File: config.mk
export PLATFORM = ihp-sg13g2
export DESIGN_NAME = rom_pair_streamer_flat
export DESIGN_NICKNAME = d
export VERILOG_FILES = /design/src/rtl/smvm_rom_pkg.sv /design/src/rtl/rom_pair_streamer_if.sv /design/src/rtl/rom_rd_fifo.sv /design/src/rtl/rom_pair_streamer.sv /design/src/flat_wrapper.sv
export SDC_FILE = /design/constraint.sdc
export NUM_CORES = 1
export LEC_CHECK = 0
export BUFFER_PORTS_ARGS = -buffer_cell sg13g2_buf_2
export CAP_MARGIN = 20
export CELL_PAD_IN_SITES_DETAIL_PLACEMENT = 2
export CELL_PAD_IN_SITES_GLOBAL_PLACEMENT = 2
export CORE_UTILIZATION = 29
export CTS_CLUSTER_SIZE = 7
export DETAILED_ROUTE_END_ITERATION = 16
export GPL_ROUTABILITY_DRIVEN = 0
export PLACE_DENSITY = 0.65
export SKIP_LAST_GASP = 1
export SLEW_MARGIN = 20
export SYNTH_ARGS = -nofsm -noshare
export SYNTH_HDL_FRONTEND = slang
export SYNTH_SLANG_ARGS = --single-unit
File: constraint.sdc
create_clock -name clk -period 1.3 [get_ports clk]
set_clock_uncertainty 0.1 [all_clocks]
set_input_delay 0 -clock clk [delete_from_list [all_inputs] [get_ports clk]]
set_output_delay 0 -clock clk [all_outputs]
set_load 0.01 [all_outputs]
File: src/rtl/smvm_rom_pkg.sv
// Shared types for the coefficient ROM read sequencer: default widths,
// sequencer states and the output beat record.
package smvm_rom_pkg;

    localparam int DEFAULT_ADDR_W = 7;
    localparam int DEFAULT_DATA_W = 8;

    typedef enum logic [1:0] {
        IDLE  = 2'd0,
        ISSUE = 2'd1,
        DRAIN = 2'd2
    } state_t;

    // One output beat: {odd entry, even entry}, byte keep mask, end-of-command mark.
    typedef struct packed {
        logic [2*DEFAULT_DATA_W-1:0] data;
        logic [1:0]                  keep;
        logic                        last;
    } beat_t;

endpackage

File: src/rtl/rom_pair_streamer_if.sv
// Bus bundle between the pair streamer, the dual-port ROM and the downstream sink.
interface rom_pair_streamer_if #(
    parameter int ADDR_W = 7,
    parameter int DATA_W = 8
);
    logic [ADDR_W-1:0]   rom_addr_a;
    logic [ADDR_W-1:0]   rom_addr_b;
    logic [DATA_W-1:0]   rom_q_a;
    logic [DATA_W-1:0]   rom_q_b;
    logic                out_valid;
    logic                out_ready;
    logic [2*DATA_W-1:0] out_data;
    logic [1:0]          out_keep;
    logic                out_last;

    modport master (
        output rom_addr_a, rom_addr_b, out_valid, out_data, out_keep, out_last,
        input  rom_q_a, rom_q_b, out_ready
    );

    modport slave (
        input  rom_addr_a, rom_addr_b, out_valid, out_data, out_keep, out_last,
        output rom_q_a, rom_q_b, out_ready
    );

endinterface

File: src/rtl/rom_rd_fifo.sv
// Small synchronous FIFO of output beats; occupancy feeds the issue credit check.
module rom_rd_fifo
    import smvm_rom_pkg::*;
#(
    parameter  int DEPTH = 4,
    localparam int PTR_W = (DEPTH > 1) ? $clog2(DEPTH) : 1,
    localparam int OCC_W = $clog2(DEPTH + 1)
) (
    input  logic             clk,
    input  logic             rst_l,
    input  logic             wr_en,
    input  beat_t            wr_beat,
    input  logic             rd_en,
    output beat_t            head,
    output logic             not_empty,
    output logic [OCC_W-1:0] occupancy
);

    beat_t            mem [DEPTH];
    logic [PTR_W-1:0] wr_ptr;
    logic [PTR_W-1:0] rd_ptr;
    logic             pop;

    function automatic logic [PTR_W-1:0] bump(input logic [PTR_W-1:0] p);
        return (p == PTR_W'(DEPTH - 1)) ? '0 : p + 1'b1;
    endfunction

    assign not_empty = (occupancy != '0);
    assign pop       = rd_en && not_empty;
    assign head      = mem[rd_ptr];

    // Storage is cleared on reset so the idle head presents all-zero outputs.
    always_ff @(posedge clk) begin
        if (!rst_l) begin
            wr_ptr    <= '0;
            rd_ptr    <= '0;
            occupancy <= '0;
            for (int i = 0; i < DEPTH; i++) begin
                mem[i] <= '0;
            end
        end else begin
            if (wr_en) begin
                mem[wr_ptr] <= wr_beat;
                wr_ptr      <= bump(wr_ptr);
            end
            if (pop) begin
                rd_ptr <= bump(rd_ptr);
            end
            case ({wr_en, pop})
                2'b10:   occupancy <= occupancy + 1'b1;
                2'b01:   occupancy <= occupancy - 1'b1;
                default: occupancy <= occupancy;
            endcase
        end
    end

endmodule

File: src/rtl/rom_pair_streamer.sv
// Walks a wrap-around ROM address range two entries per cycle and streams the
// read data as 16-bit beats, issuing reads only when buffer space is guaranteed.
module rom_pair_streamer
    import smvm_rom_pkg::*;
#(
    parameter int ADDR_W     = DEFAULT_ADDR_W,
    parameter int DATA_W     = DEFAULT_DATA_W,
    parameter int RD_LAT     = 2,
    parameter int FIFO_DEPTH = 4
) (
    input  logic              clk,
    input  logic              rst_l,
    input  logic              start,
    input  logic [ADDR_W-1:0] base,
    input  logic [ADDR_W:0]   count,
    output logic              busy,
    output logic              done,
    rom_pair_streamer_if.master bus
);

    localparam int            OCC_W     = $clog2(FIFO_DEPTH + 1);
    localparam logic [ADDR_W:0] MAX_COUNT = {1'b1, {ADDR_W{1'b0}}};

    state_t             state, state_nxt;
    logic [ADDR_W-1:0]  addr_a, addr_b;
    logic [ADDR_W-1:0]  pairs_left;
    logic               odd_cmd;
    logic               zero_done;
    logic [RD_LAT-1:0]  pipe_v, pipe_last, pipe_odd;
    logic [ADDR_W:0]    count_clamped;
    logic               accept, zero_cmd, issue_fire, final_pair, pop;
    logic [DATA_W-1:0]  cap_hi;
    int                 in_flight;
    beat_t              cap_beat, head;
    logic               not_empty;
    logic [OCC_W-1:0]   occupancy;

    assign count_clamped = (count > MAX_COUNT) ? MAX_COUNT : count;
    assign final_pair    = (pairs_left == ADDR_W'(1));
    assign pop           = not_empty && bus.out_ready;

    always_comb begin
        in_flight = 0;
        for (int i = 0; i < RD_LAT; i++) begin
            in_flight += int'(pipe_v[i]);
        end
    end

    // The address registers are preloaded on accept, so an issue in ISSUE means the
    // pair currently on the ROM ports is sampled at the coming edge.
    always_comb begin
        state_nxt  = state;
        accept     = 1'b0;
        zero_cmd   = 1'b0;
        issue_fire = 1'b0;
        done       = zero_done;
        case (state)
            IDLE: begin
                if (start) begin
                    if (count_clamped != '0) begin
                        accept    = 1'b1;
                        state_nxt = ISSUE;
                    end else begin
                        zero_cmd  = 1'b1;
                    end
                end
            end
            ISSUE: begin
                if (in_flight + int'(occupancy) < FIFO_DEPTH) begin
                    issue_fire = 1'b1;
                    if (final_pair) begin
                        state_nxt = DRAIN;
                    end
                end
            end
            DRAIN: begin
                if (pop && head.last) begin
                    done      = 1'b1;
                    state_nxt = IDLE;
                end
            end
            default: state_nxt = IDLE;
        endcase
    end

    always_ff @(posedge clk) begin
        if (!rst_l) begin
            state      <= IDLE;
            addr_a     <= '0;
            addr_b     <= '0;
            pairs_left <= '0;
            odd_cmd    <= 1'b0;
            zero_done  <= 1'b0;
            pipe_v     <= '0;
            pipe_last  <= '0;
            pipe_odd   <= '0;
        end else begin
            state     <= state_nxt;
            zero_done <= zero_cmd;
            if (accept) begin
                addr_a     <= base;
                addr_b     <= base + 1'b1;
                pairs_left <= count_clamped[ADDR_W:1] + ADDR_W'(count_clamped[0]);
                odd_cmd    <= count_clamped[0];
            end else if (issue_fire && !final_pair) begin
                addr_a     <= addr_a + ADDR_W'(2);
                addr_b     <= addr_b + ADDR_W'(2);
                pairs_left <= pairs_left - 1'b1;
            end
            pipe_v[0]    <= issue_fire;
            pipe_last[0] <= final_pair;
            pipe_odd[0]  <= final_pair && odd_cmd;
            for (int i = 1; i < RD_LAT; i++) begin
                pipe_v[i]    <= pipe_v[i-1];
                pipe_last[i] <= pipe_last[i-1];
                pipe_odd[i]  <= pipe_odd[i-1];
            end
        end
    end

    // The unused odd slot of an odd-length command is zeroed rather than passing stale ROM data.
    always_comb begin
        cap_hi        = pipe_odd[RD_LAT-1] ? '0 : bus.rom_q_b;
        cap_beat.data = {cap_hi, bus.rom_q_a};
        cap_beat.keep = pipe_odd[RD_LAT-1] ? 2'b01 : 2'b11;
        cap_beat.last = pipe_last[RD_LAT-1];
    end

    rom_rd_fifo #(
        .DEPTH (FIFO_DEPTH)
    ) u_fifo (
        .clk       (clk),
        .rst_l     (rst_l),
        .wr_en     (pipe_v[RD_LAT-1]),
        .wr_beat   (cap_beat),
        .rd_en     (bus.out_ready),
        .head      (head),
        .not_empty (not_empty),
        .occupancy (occupancy)
    );

    assign busy           = (state != IDLE);
    assign bus.rom_addr_a = addr_a;
    assign bus.rom_addr_b = addr_b;
    assign bus.out_valid  = not_empty;
    assign bus.out_data   = head.data;
    assign bus.out_keep   = head.keep;
    assign bus.out_last   = head.last;

endmodule

File: src/flat_wrapper.sv
// flat-port wrapper written by rule: the top's interface ports become plain ports
module rom_pair_streamer_flat import smvm_rom_pkg::*;
#(
    parameter int ADDR_W     = DEFAULT_ADDR_W,
    parameter int DATA_W     = DEFAULT_DATA_W,
    parameter int RD_LAT     = 2,
    parameter int FIFO_DEPTH = 4
)
  (clk, rst_l, start, base, count, busy, done, bus_rom_addr_a, bus_rom_addr_b, bus_out_valid, bus_out_data, bus_out_keep, bus_out_last, bus_rom_q_a, bus_rom_q_b, bus_out_ready);
  rom_pair_streamer_if #(.ADDR_W(ADDR_W), .DATA_W(DATA_W)) bus_i ();
  input  logic clk;
  input  logic rst_l;
  input  logic start;
  input  logic [ADDR_W-1:0] base;
  input  logic [ADDR_W:0] count;
  output logic busy;
  output logic done;
  output wire logic [$bits(bus_i.rom_addr_a)-1:0] bus_rom_addr_a;
  output wire logic [$bits(bus_i.rom_addr_b)-1:0] bus_rom_addr_b;
  output wire logic [$bits(bus_i.out_valid)-1:0] bus_out_valid;
  output wire logic [$bits(bus_i.out_data)-1:0] bus_out_data;
  output wire logic [$bits(bus_i.out_keep)-1:0] bus_out_keep;
  output wire logic [$bits(bus_i.out_last)-1:0] bus_out_last;
  input wire logic [$bits(bus_i.rom_q_a)-1:0] bus_rom_q_a;
  input wire logic [$bits(bus_i.rom_q_b)-1:0] bus_rom_q_b;
  input wire logic [$bits(bus_i.out_ready)-1:0] bus_out_ready;
  assign bus_rom_addr_a = bus_i.rom_addr_a;
  assign bus_rom_addr_b = bus_i.rom_addr_b;
  assign bus_out_valid = bus_i.out_valid;
  assign bus_out_data = bus_i.out_data;
  assign bus_out_keep = bus_i.out_keep;
  assign bus_out_last = bus_i.out_last;
  assign bus_i.rom_q_a = bus_rom_q_a;
  assign bus_i.rom_q_b = bus_rom_q_b;
  assign bus_i.out_ready = bus_out_ready;
  rom_pair_streamer #(.ADDR_W(ADDR_W), .DATA_W(DATA_W), .RD_LAT(RD_LAT), .FIFO_DEPTH(FIFO_DEPTH)) u_core (.clk(clk), .rst_l(rst_l), .start(start), .base(base), .count(count), .busy(busy), .done(done), .bus(bus_i));
endmodule
==> summary.md, run 1 <==
| Metric | Value |
|---|---|
| Mapped Area | `10,500 sq um` |
| Drt wl/cell | `26.8 microns` |
| Final Hold Viols | `0` |
| Critical path's top delay family | `compound AO/OA/AOI/OAI gates` |
| CTS max path bufs | `3` |
| Max VDD drop | `12.4 mV` |
| Failing checks | `max-fanout violations, negative setup slack` |
| Metal2 Use GR | `16.5%` |
| Final hold slack | `0.00740 ns` |
| Post-route minimum period | `1.43 ns` |
| Chip width | `225 microns` |
| #FFs+latches synth | `116` |
| Mean post-synth cell area | `18.4 sq um` |
| Drt pass-1 iters | `4` |
| Pre-CTS setup slack | `-0.101 ns` |
| Design internal power | `9530 uW` |
| Initial antenna violation count | `0` |
| DRT iter0 DRCs | `169` |
| Residual DRC | `0` |
| Vias per std cell | `5.53` |
| Vias in the first global route | `5,716` |
| # port buffers | `70` |
| Tap cells | `0` |
| Worst Hold Class | `in -> reg` |
| Yosys cell types | `34` |
| H-Tree Level Count | `5` |
| Final std cells w/o fill | `918` |
| DP Wirelength | `18,000 microns` |
| R2R depth | `7` |
| Final number of setup-violating endpoints | `18` |
| Crit end category | `flop` |
| Fmax | `0.701 GHz` |
| CTS buffer count | `49` |
| N_diodes | `0` |
| Design Area, Final | `14,900 sq um` |
| Crit Path Class | `reg -> reg` |
| Final worst slack | `-0.127 ns` |
| Final core occ | `42.3%` |
| Total buffers and inverters traversed by the critical path | `2` |
| Core Rows | `49` |
| Worst-path cell chain | `or2_1 -> a221oi_1 -> buf_2 -> and3_2 -> buf_2 -> mux2_1 -> a221oi_1` |
| Metal3 usage | `9.96%` |
| Slew headroom | `86.9%` |
| Crit Path Max Fanout | `4` |
| Startpoint Class | `flop` |
| Initial Util | `29.9%` |
| TritonCTS clock tree | `built` |
| Clock network fraction of total power | `44.1%` |
| Critical Path Max Stage Delay | `0.19 ns` |
| Worst slew pin tran | `0.327 ns` |
| Slowest cell on the critical path | `dfrbpq_2` |
| Total die area | `50,800 sq um` |
| Total GRT Usage | `6.44%` |
| Ports | `71` |
| PD cells | `784 nW/um^2` |
| WP depth | `7` |
| Sequential fraction of the synthesis area | `54.1%` |
| Metal4 Resource Use GR | `0%` |
| Max-fanout violation count | `1` |
| Gate power share | `12.0%` |
| Dpl cells | `792` |
| Sw Ratio | `18.3%` |
| Outcome | `complete, but fails checks` |
| Synth Instances | `570` |
| Critical Path AT | `1.54 ns` |
| Total gr overflow | `0` |
| Post-DRT Antenna Nets | `0` |
| R2r setup slk | `-0.13 ns` |
| Worst skew pair latency | `0.36 ns` |
| GRT Max-Usage Layer | `Metal2` |
| Crit path required time | `1.41 ns` |
| Placed Instance Area | `12,200 sq um` |
| Largest net degree at the start of global routing | `17` |
| Final clock period utilization by the worst path | `110%` |
| Synth warnings | `1` |
| Worst-path clk slew | `0.03 ns` |
| Area Growth Syn to Fin | `41.6%` |
| Leakage | `1.35 uW` |
| Max Cap Viol | `0` |
| P_sw | `2130 uW` |
| Seq pwr share | `43.9%` |
| RSZ-0062 raised after global routing | `true` |
| Vert. Die Dim | `225 microns` |
| # nets final | `942` |
| Clock tree root buffer cell | `buf_8` |
| Total vias in the final route | `5,080` |
| Share of cells above drive strength 1 | `19.7%` |
| Core area | `35,100 sq um` |
| Global-route wire length before repair | `38,400 microns` |
| TritonCTS sink count | `116` |
| Hold Crit Depth | `4` |
| Slew Limit Fails | `0` |
| Final Routed Wirelength | `24,600 microns` |
| Filler cell count | `2,283` |
-- repair_timing --
action	4_1_cts	5_1_grt
hold buffers	44	0
endpoints found under the setup margin	31	59
gates resized for setup	16	22
setup buffers	9	11
endpoints found under the hold margin	109	0
cloned	0	0
pin swaps	6	9
-- routing by layer --
| layer | wire, microns | vias up |
|---|---|---|
| Metal5 | 0 | - |
| Metal4 | 118 | 0 |
| Metal3 | 10600 | 16 |
| Metal2 | 13900 | 2355 |
| Metal1 | - | 2709 |
-- final cells by class --
type	count	area, sq um	area share (%)
tie cells	116	842	5.66
clock buffers	50	1510	10.2
clock inverters	12	65.3	0.439
flip-flops and latches	116	5690	38.3
multi-input cells	370	4170	28.1
repair buffers	219	2400	16.1
inverters	35	191	1.28
-- through the flow --
step / power, uW / TNS, ns
after CTS: 11700 / -0.559
after global routing: 12100 / -3.11
after global placement: 6340 / -0.0347
after floorplan: 6070 / -0.0243
final: 11700 / -0.937
after detailed placement: 6360 / -0.533
-- power by group through the flow --
stage               combinational, uW  clock, uW  sequential, uW
CTS                              1320       5210            5120
detailed placement               1210          0            5160
floorplan                         943          0            5130
finish                           1400       5140            5120
global placement                 1190          0            5150
global route                     1510       5420            5140
-- flip-flops by register name, indices dropped and copies added, names as in the netlist, named ones only --
name / flops
u_core.bus.rom_addr_a: 7
u_core.bus.rom_addr_b: 7
u_core.odd_cmd: 1
u_core.pairs_left: 7
u_core.pipe_last: 2
u_core.pipe_odd: 2
u_core.pipe_v: 2
u_core.state: 2
u_core.u_fifo.mem: 76
u_core.u_fifo.occupancy: 3
u_core.u_fifo.rd_ptr: 2
u_core.u_fifo.wr_ptr: 2
u_core.zero_done: 1
-- synthesized netlist by cell type, drive strengths merged --
cell type	instances	area, sq um
a21o	4	50.8
a21oi	19	172
a221oi	8	116
a22oi	11	119
and2	11	99.8
and3	5	63.5
and4	6	87.1
buf	48	506
dfrbpq	116	5680
inv	35	191
mux2	2	36.3
mux4	19	724
nand2	38	279
nand2b	5	45.4
nand3	74	671
nand4	10	109
nor2	32	236
nor2b	2	21.8
nor3	9	88.9
nor4	5	54.4
o21ai	81	735
or2	3	27.2
or4	2	29.0
tiehi	1	7.26
xnor2	14	203
xor2	10	145
-- kinds of logic (layout without fill, tap and decap cells) --
family	count (synthesis)	after routing	share of synthesized area (%)
AO/OA/AOI/OAI	123	123	11.4
XOR/XNOR	24	24	3.32
buffers and inverters	83	316	6.63
flip-flops	116	116	54.1
multiplexers	21	21	7.24
other	1	116	0.0691
AND/OR/NAND/NOR	202	202	17.3
-- worst reg2reg max path, stage by stage, from the launching register on --
cell and delay [ns]:
dfrbpq_2 0.19, or2_1 0.11, a221oi_1 0.16, buf_2 0.15, and3_2 0.17, buf_2 0.09
mux2_1 0.17, a221oi_1 0.15
-- path summary, 6_finish.rpt --
check	startpoint	to
worst max-delay path	u_core.u_fifo.occupancy[0]$_SDFFE_PN0P_	u_core.pairs_left[4]$_SDFFE_PN0P_
worst min-delay path	rst_l	u_core.pipe_odd[1]$_SDFF_PN0_
worst max register to register	u_core.u_fifo.occupancy[0]$_SDFFE_PN0P_	u_core.pairs_left[4]$_SDFFE_PN0P_
worst min register to register	u_core.pipe_odd[0]$_SDFF_PN0_	u_core.pipe_odd[1]$_SDFF_PN0_
-- cells in the final DEF, fill, tap and decap left out, types with 3 or more instances in the layout --
master           n
a21o_1           4
a21oi_1         16
a21oi_2          3
a221oi_1         8
a22oi_1         11
and2_1          10
and3_1           4
and4_1           6
buf_1           64
buf_16          17
buf_2           96
buf_4            5
buf_8           43
dfrbpq_1       113
dfrbpq_2         3
dlygate4sd3_1   44
inv_1           47
mux4_1          19
nand2_1         34
nand2_2          4
nand2b_1         4
nand3_1         74
nand4_1         10
nor2_1          31
nor3_1           7
nor4_1           4
o21ai_1         81
tiehi          116
xnor2_1         14
xor2_1          10
Note: power is estimated with default switching activity, not from simulation.
==> run 2: changes to the inputs <==
--- a/config.mk
+++ b/config.mk
@@ -13,7 +13,7 @@
 export CTS_CLUSTER_SIZE = 7
 export DETAILED_ROUTE_END_ITERATION = 16
 export GPL_ROUTABILITY_DRIVEN = 0
-export PLACE_DENSITY = 0.65
+export PLACE_DENSITY = 0.63
 export SKIP_LAST_GASP = 1
 export SLEW_MARGIN = 20
 export SYNTH_ARGS = -nofsm -noshare
==> summary.md, run 2 (synthesis gave the netlist of run 1 again) <==
| Metric | Value |
|---|---|
| Outcome | `complete, but fails checks` |
| Failing checks | `max-fanout violations, negative setup slack` |
| Residual DRC | `0 (unchanged)` |
| Vias per std cell | `5.47 (-1.1%)` |
| Worst-path cell chain | `or2_1 -> a221oi_1 -> buf_2 -> and3_2 -> buf_8 -> mux2_1 -> o21ai_1` |
| Setup TNS | `-0.0782 ns (+0.859 ns)` |
| Critical Path Max Stage Delay | `0.20 ns (about the same)` |
| Most frequent cells in the layout | `tiehi, dfrbpq_1, buf_2` |
| Area Growth Syn to Fin | `41.1%` |
| # port buffers | `70 (unchanged)` |
| Crit Path Max Fanout | `4 (unchanged)` |
| Leakage | `1.35 uW (+0.14%)` |
| # nets final | `937 (-0.53%)` |
| Total die area | `50,800 sq um (unchanged)` |
| RSZ-0062 raised after global routing | `true` |
| Core Rows | `49 (unchanged)` |
| Final number of setup-violating endpoints | `4 (-14)` |
| Commonest non-fill, non-tap cell in the layout | `tiehi` |
| Slew headroom | `90.0% (+3.1 points)` |
| FF-to-FF End | `u_core.bus.rom_addr_a[6]$_SDFFE_PN0P_` |
| R2r setup slk | `-0.03 ns (+0.09 ns)` |
| DRT iter0 DRCs | `178 (+5.3%)` |
| Filler cell count | `2,290 (+0.31%)` |
| H-Tree Level Count | `5 (unchanged)` |
| Tap cells | `0 (unchanged)` |
| Worst slew pin tran | `0.251 ns (-0.0768 ns)` |
| CTS max path bufs | `3 (unchanged)` |
| Hold wc startpoint | `count[0]` |
| Critical Path AT | `1.46 ns (-0.08 ns)` |
| DP Wirelength | `18,500 microns (+3.1%)` |
| Drt pass-1 iters | `4 (unchanged)` |
| Drt wl/cell | `27.6 microns (+2.9%)` |
| Core area | `35,100 sq um (unchanged)` |
| Vias in the first global route | `5,723 (+0.12%)` |
| Initial antenna violation count | `0 (unchanged)` |
| Worst-path clk slew | `0.02 ns (about the same)` |
| Final Routed Wirelength | `25,200 microns (+2.2%)` |
| Fmax | `0.750 GHz (+7.0%)` |
| Post-DRT Antenna Nets | `0 (unchanged)` |
| Final std cells w/o fill | `912 (-0.65%)` |
| TritonCTS sink count | `116 (unchanged)` |
| Chip width | `225 microns (unchanged)` |
| Crit Path Class | `reg -> reg` |
| CTS buffer count | `49 (unchanged)` |
| Total vias in the final route | `4,989 (-1.8%)` |
| Clock tree root buffer cell | `buf_8` |
| Final worst slack | `-0.0336 ns (+0.0937 ns)` |
| Initial Util | `29.9% (unchanged)` |
| Hold Crit Depth | `7 (+3)` |
| Final Hold Viols | `0 (unchanged)` |
| Most flops, register | `u_core.u_fifo.mem` |
| Largest net degree at the start of global routing | `17 (unchanged)` |
| Pre-CTS setup slack | `-0.0802 ns (+0.0208 ns)` |
| Final clock period utilization by the worst path | `103% (-7.2 points)` |
| Max-fanout violation count | `1 (unchanged)` |
| R2R depth | `7 (unchanged)` |
| Hold Crit Endpoint | `u_core.pairs_left[2]$_SDFFE_PN0P_` |
| Ports | `71 (unchanged)` |
| Final core occ | `42.2% (-0.17 points)` |
| PD cells | `787 nW/um^2 (+0.28%)` |
| Worst reg2reg path startpoint | `u_core.pipe_v[0]$_SDFF_PN0_` |
| Slew Limit Fails | `0 (unchanged)` |
| Total GRT Usage | `6.70% (+0.26 points)` |
| Crit path required time | `1.43 ns (+0.02 ns)` |
| Max VDD drop | `13.4 mV (+7.7%)` |
| Share of cells above drive strength 1 | `20.4% (+0.68 points)` |
| TritonCTS clock tree | `built` |
| Post-route minimum period | `1.33 ns (-0.0937 ns)` |
| Crit end category | `flop` |
| Max reg flops | `76 (unchanged)` |
| Startpoint Class | `flop` |
| Max Cap Viol | `0 (unchanged)` |
| Dpl cells | `797 (+0.63%)` |
| Global-route wire length before repair | `39,600 microns (+3.0%)` |
| Slowest cell on the critical path | `and3_2` |
| Worst Hold Class | `in -> reg` |
| N_diodes | `0 (unchanged)` |
| Vert. Die Dim | `225 microns (unchanged)` |
| Total gr overflow | `0 (unchanged)` |
| Worst skew pair latency | `0.36 ns (about the same)` |
run 2: layer usage:
layer / GRT usage (%) / wire [microns]
Metal2: 17.5 / 14800
Metal4: 0 / 78
Metal3: 10.0 / 10300
Metal5: 0 / 0
run 2: worst max-delay path, delay by kind of cell, from the launching register on:
family / cells / cell delay [ns]
buf+inv: 2 / 0.23
simple gates: 2 / 0.30
flops: 1 / 0.18
mux: 1 / 0.15
compound gates: 2 / 0.23
run 2: final cells by class:
type	instances	area [sq um]	area share, %
clock buffers	49	1500	10.2
clock inverters	12	65.3	0.441
inverters	35	191	1.29
multi-input cells	370	4180	28.2
flip-flops and latches	116	5700	38.4
tie cells	116	842	5.68
repair buffers	214	2340	15.8
run 2: how the worst max path moves through the flow:
stage                                                        from                                     to  cells past startpoint
after floorplan           u_core.u_fifo.occupancy[0]$_SDFFE_PN0P_      u_core.pairs_left[4]$_SDFFE_PN0P_                      8
after global placement                u_core.pipe_v[0]$_SDFF_PN0_  u_core.bus.rom_addr_a[6]$_SDFFE_PN0P_                      7
after detailed placement              u_core.pipe_v[0]$_SDFF_PN0_      u_core.pairs_left[6]$_SDFFE_PN0P_                      7
after CTS                 u_core.u_fifo.occupancy[0]$_SDFFE_PN0P_  u_core.bus.rom_addr_a[3]$_SDFFE_PN0P_                      7
after global routing      u_core.u_fifo.occupancy[1]$_SDFFE_PN0P_  u_core.bus.rom_addr_a[3]$_SDFFE_PN0P_                      7
final                                 u_core.pipe_v[0]$_SDFF_PN0_  u_core.bus.rom_addr_a[6]$_SDFFE_PN0P_                      7
run 2: power breakdown:
group          internal (uW)  switching, uW  total, uW
Clock                   3670           1470       5140
Sequential              5040           78.4       5120
Combinational            809            590       1400
run 2: per-stage QoR:
stage | area, sq um | total power [uW] | hold slack [ns]
floorplan | 11300 | 6070 | -0.00623
global placement | 12300 | 6350 | 0.0856
detailed placement | 12300 | 6380 | 0.0898
CTS | 14600 | 11700 | 0.0289
global route | 14800 | 12100 | 0.0775
finish | 14800 | 11700 | 0.0615
run 2: timing repair:
| action | 4_1_cts | 5_1_grt |
|---|---|---|
| hold buffers | 40 | 0 |
| hold endpoints to repair | 99 | 0 |
| pin swaps | 4 | 11 |
| endpoints found under the setup margin | 25 | 88 |
| gates resized for setup | 11 | 30 |
| setup buffers | 6 | 9 |
==> run 3: changes to the inputs <==
--- a/config.mk
+++ b/config.mk
@@ -14,6 +14,7 @@
 export DETAILED_ROUTE_END_ITERATION = 16
 export GPL_ROUTABILITY_DRIVEN = 0
 export PLACE_DENSITY = 0.63
+export SETUP_SLACK_MARGIN = 0.3
 export SKIP_LAST_GASP = 1
 export SLEW_MARGIN = 20
 export SYNTH_ARGS = -nofsm -noshare
==> summary.md, run 3 (synthesis gave the netlist of run 1 again) <==
| Metric | Value |
|---|---|
| Outcome | `complete, but fails checks` |
| Failing checks | `max-fanout violations, negative setup slack` |
| Global-route wire length before repair | `40,100 microns (+1.5%)` |
| Final Routed Wirelength | `25,800 microns (+2.5%)` |
| Clock network fraction of total power | `43.5% (-0.6 points)` |
| DP Wirelength | `18,300 microns (-1.4%)` |
| Commonest non-fill, non-tap cell in the layout | `tiehi` |
| Design internal power | `9680 uW (+1.7%)` |
| Final clock period utilization by the worst path | `106% (+3.6 points)` |
| Crit Path Max Fanout | `5 (+1)` |
| Worst reg2reg path startpoint | `u_core.pipe_v[0]$_SDFF_PN0_` |
| Clock tree root buffer cell | `buf_8` |
| PD cells | `754 nW/um^2 (-4.1%)` |
| # nets final | `978 (+4.4%)` |
| Leakage | `1.32 uW (-2.1%)` |
| Vias in the first global route | `5,851 (+2.2%)` |
| Core area | `35,100 sq um (unchanged)` |
| Max reg flops | `76 (unchanged)` |
| Initial Util | `29.9% (unchanged)` |
| H-Tree Level Count | `5 (unchanged)` |
| Critical path origin | `u_core.pipe_v[0]$_SDFF_PN0_` |
| Ports | `71 (unchanged)` |
| FF-to-FF End | `u_core.bus.rom_addr_a[6]$_SDFFE_PN0P_` |
| N_diodes | `0 (unchanged)` |
| Total die area | `50,800 sq um (unchanged)` |
| Setup TNS | `-0.547 ns (-0.469 ns)` |
| Slew headroom | `91.1% (+1.1 points)` |
| Seq pwr share | `43.2% (-0.7 points)` |
| P_sw | `2180 uW (+2.3%)` |
| Filler cell count | `2,203 (-3.8%)` |
| CTS max path bufs | `3 (unchanged)` |
| Residual DRC | `0 (unchanged)` |
| Slew Limit Fails | `0 (unchanged)` |
| Fmax | `0.725 GHz (-3.4%)` |
| Final Hold Viols | `0 (unchanged)` |
| Core Rows | `49 (unchanged)` |
| Worst-path clk slew | `0.03 ns (about the same)` |
| Crit end category | `flop` |
| Most flops, register | `u_core.u_fifo.mem` |
| R2R depth | `7 (unchanged)` |
| Tap cells | `0 (unchanged)` |
| Hold wc startpoint | `rst_l` |
| # port buffers | `70 (unchanged)` |
| Total GRT Usage | `6.75% (+0.057 points)` |
| RSZ-0062 raised after global routing | `true` |
| Final number of setup-violating endpoints | `15 (+11)` |
| TritonCTS clock tree | `built` |
| Startpoint Class | `flop` |
| Vias per std cell | `5.42 (-0.88%)` |
| Vert. Die Dim | `225 microns (unchanged)` |
| Sw Ratio | `18.4% (+0.086 points)` |
| CTS buffer count | `49 (unchanged)` |
| CP endpoint | `u_core.bus.rom_addr_a[6]$_SDFFE_PN0P_` |
| Initial antenna violation count | `0 (unchanged)` |
| Final Power | `11,900 uW (+1.8%)` |
| Chip width | `225 microns (unchanged)` |
| Drt pass-1 iters | `4 (unchanged)` |
| Share of cells above drive strength 1 | `26.7% (+6.3 points)` |
| R2r setup slk | `-0.08 ns (-0.05 ns)` |
| Drt wl/cell | `27.0 microns (-2.0%)` |
| Worst skew pair latency | `0.37 ns (about the same)` |
| TritonCTS sink count | `116 (unchanged)` |
| Gate power share | `13.3% (+1.3 points)` |
| Area Growth Syn to Fin | `49.7%` |
| Worst Hold Class | `in -> reg` |
| Post-DRT Antenna Nets | `0 (unchanged)` |
| Crit path required time | `1.43 ns (about the same)` |
| Final worst slack | `-0.0803 ns (-0.0467 ns)` |
| Critical Path AT | `1.51 ns (+0.05 ns)` |
| Max Cap Viol | `0 (unchanged)` |
| Total gr overflow | `0 (unchanged)` |
| Max-fanout violation count | `1 (unchanged)` |
| Post-route minimum period | `1.38 ns (+0.0467 ns)` |
| DRT iter0 DRCs | `192 (+7.9%)` |
| Total vias in the final route | `5,173 (+3.7%)` |
| Most frequent cells in the layout | `tiehi, dfrbpq_1, buf_2` |
| Crit Path Class | `reg -> reg` |
| Largest net degree at the start of global routing | `17 (unchanged)` |
| Max VDD drop | `23.6 mV (+77%)` |
| Worst slew pin tran | `0.223 ns (-0.0274 ns)` |
==> run 3: changes by cell type in the layout (fill, tap and decap cells not counted), sizes merged <==
| cell | delta |
|---|---|
| dlygate4sd3 | -8 |
| buf | +45 |
| dlygate4sd2 | +5 |
==> run 3: timing repair <==
item | 4_1_cts | 5_1_grt
setup buffers | 36 | 23
endpoints found under the hold margin | 96 | 6
resized for setup | 113 | 42
setup endpoints to repair | 129 | 130
pin swaps | 38 | 33
hold buffers | 36 | 1
==> run 3: power groups by stage <==
| stage | registers (uW) | logic, uW | clock network (uW) |
|---|---|---|---|
| 2_1_floorplan | 5130 | 955 | 0 |
| 3_3_place_gp | 5150 | 1170 | 0 |
| 3_5_place_dp | 5160 | 1180 | 0 |
| 4_1_cts | 5120 | 1470 | 5220 |
| 5_1_grt | 5140 | 1700 | 5450 |
| 6_report | 5120 | 1580 | 5160 |
==> run 3: per-layer routing <==
| metal | track usage [%] | share of wire, % | wire, microns |
|---|---|---|---|
| Metal2 | 17.9 | 58 | 15100 |
| Metal3 | 9.99 | 41 | 10600 |
| Metal4 | 0 | 0.25 | 65 |
| Metal5 | 0 | 0 | 0 |
==> run 3: worst min path at each step <==
| stage | end | cells after the start | slack [ns] |
|---|---|---|---|
| global route | u_core.pipe_odd[1]$_SDFF_PN0_ | 3 | 0.05 |
| global placement | u_core.zero_done$_SDFF_PN0_ | 2 | 0.08 |
| CTS | u_core.odd_cmd$_SDFFE_PN0P_ | 5 | -0.12 |
| detailed placement | u_core.zero_done$_SDFF_PN0_ | 2 | 0.09 |
| floorplan | u_core.zero_done$_SDFF_PN0_ | 1 | -0.006 |
| finish | u_core.pipe_odd[1]$_SDFF_PN0_ | 3 | 0.02 |
==> run 3: final cells by class <==
type                       instances  area, sq um  area share, %
clock buffer                      50         1510           9.61
clock inverter                    12         65.3          0.415
inverter                          35          191           1.21
multi-input combinational        370         4300           27.4
sequential                       116         5700           36.3
tie                              116          842           5.35
timing repair buffer             255         3110           19.8
==> run 3: through the flow <==
| stage | setup slack (ns) | util (%) | hold slack (ns) | instances | cell area [sq um] |
|---|---|---|---|---|---|
| detailed placement | -0.101 | 34.8 | 0.0859 | 796 | 12200 |
| floorplan | -0.0138 | - | -0.00623 | 685 | 11400 |
| global placement | -0.0654 | 34.8 | 0.0837 | 796 | 12200 |
| CTS | -0.0723 | 43.7 | -0.125 | 930 | 15300 |
| finish | -0.0803 | 44.8 | 0.0173 | 954 | 15700 |
| global route | -0.163 | 44.8 | 0.0470 | 954 | 15700 |
==> run 3: critical path: stages (launching register included) <==
cell and delay (ns):
dfrbpq_2 0.19, or2_1 0.11, a221oi_1 0.18, buf_1 0.12
and3_2 0.18, buf_2 0.12, mux2_1 0.16, o21ai_1 0.09
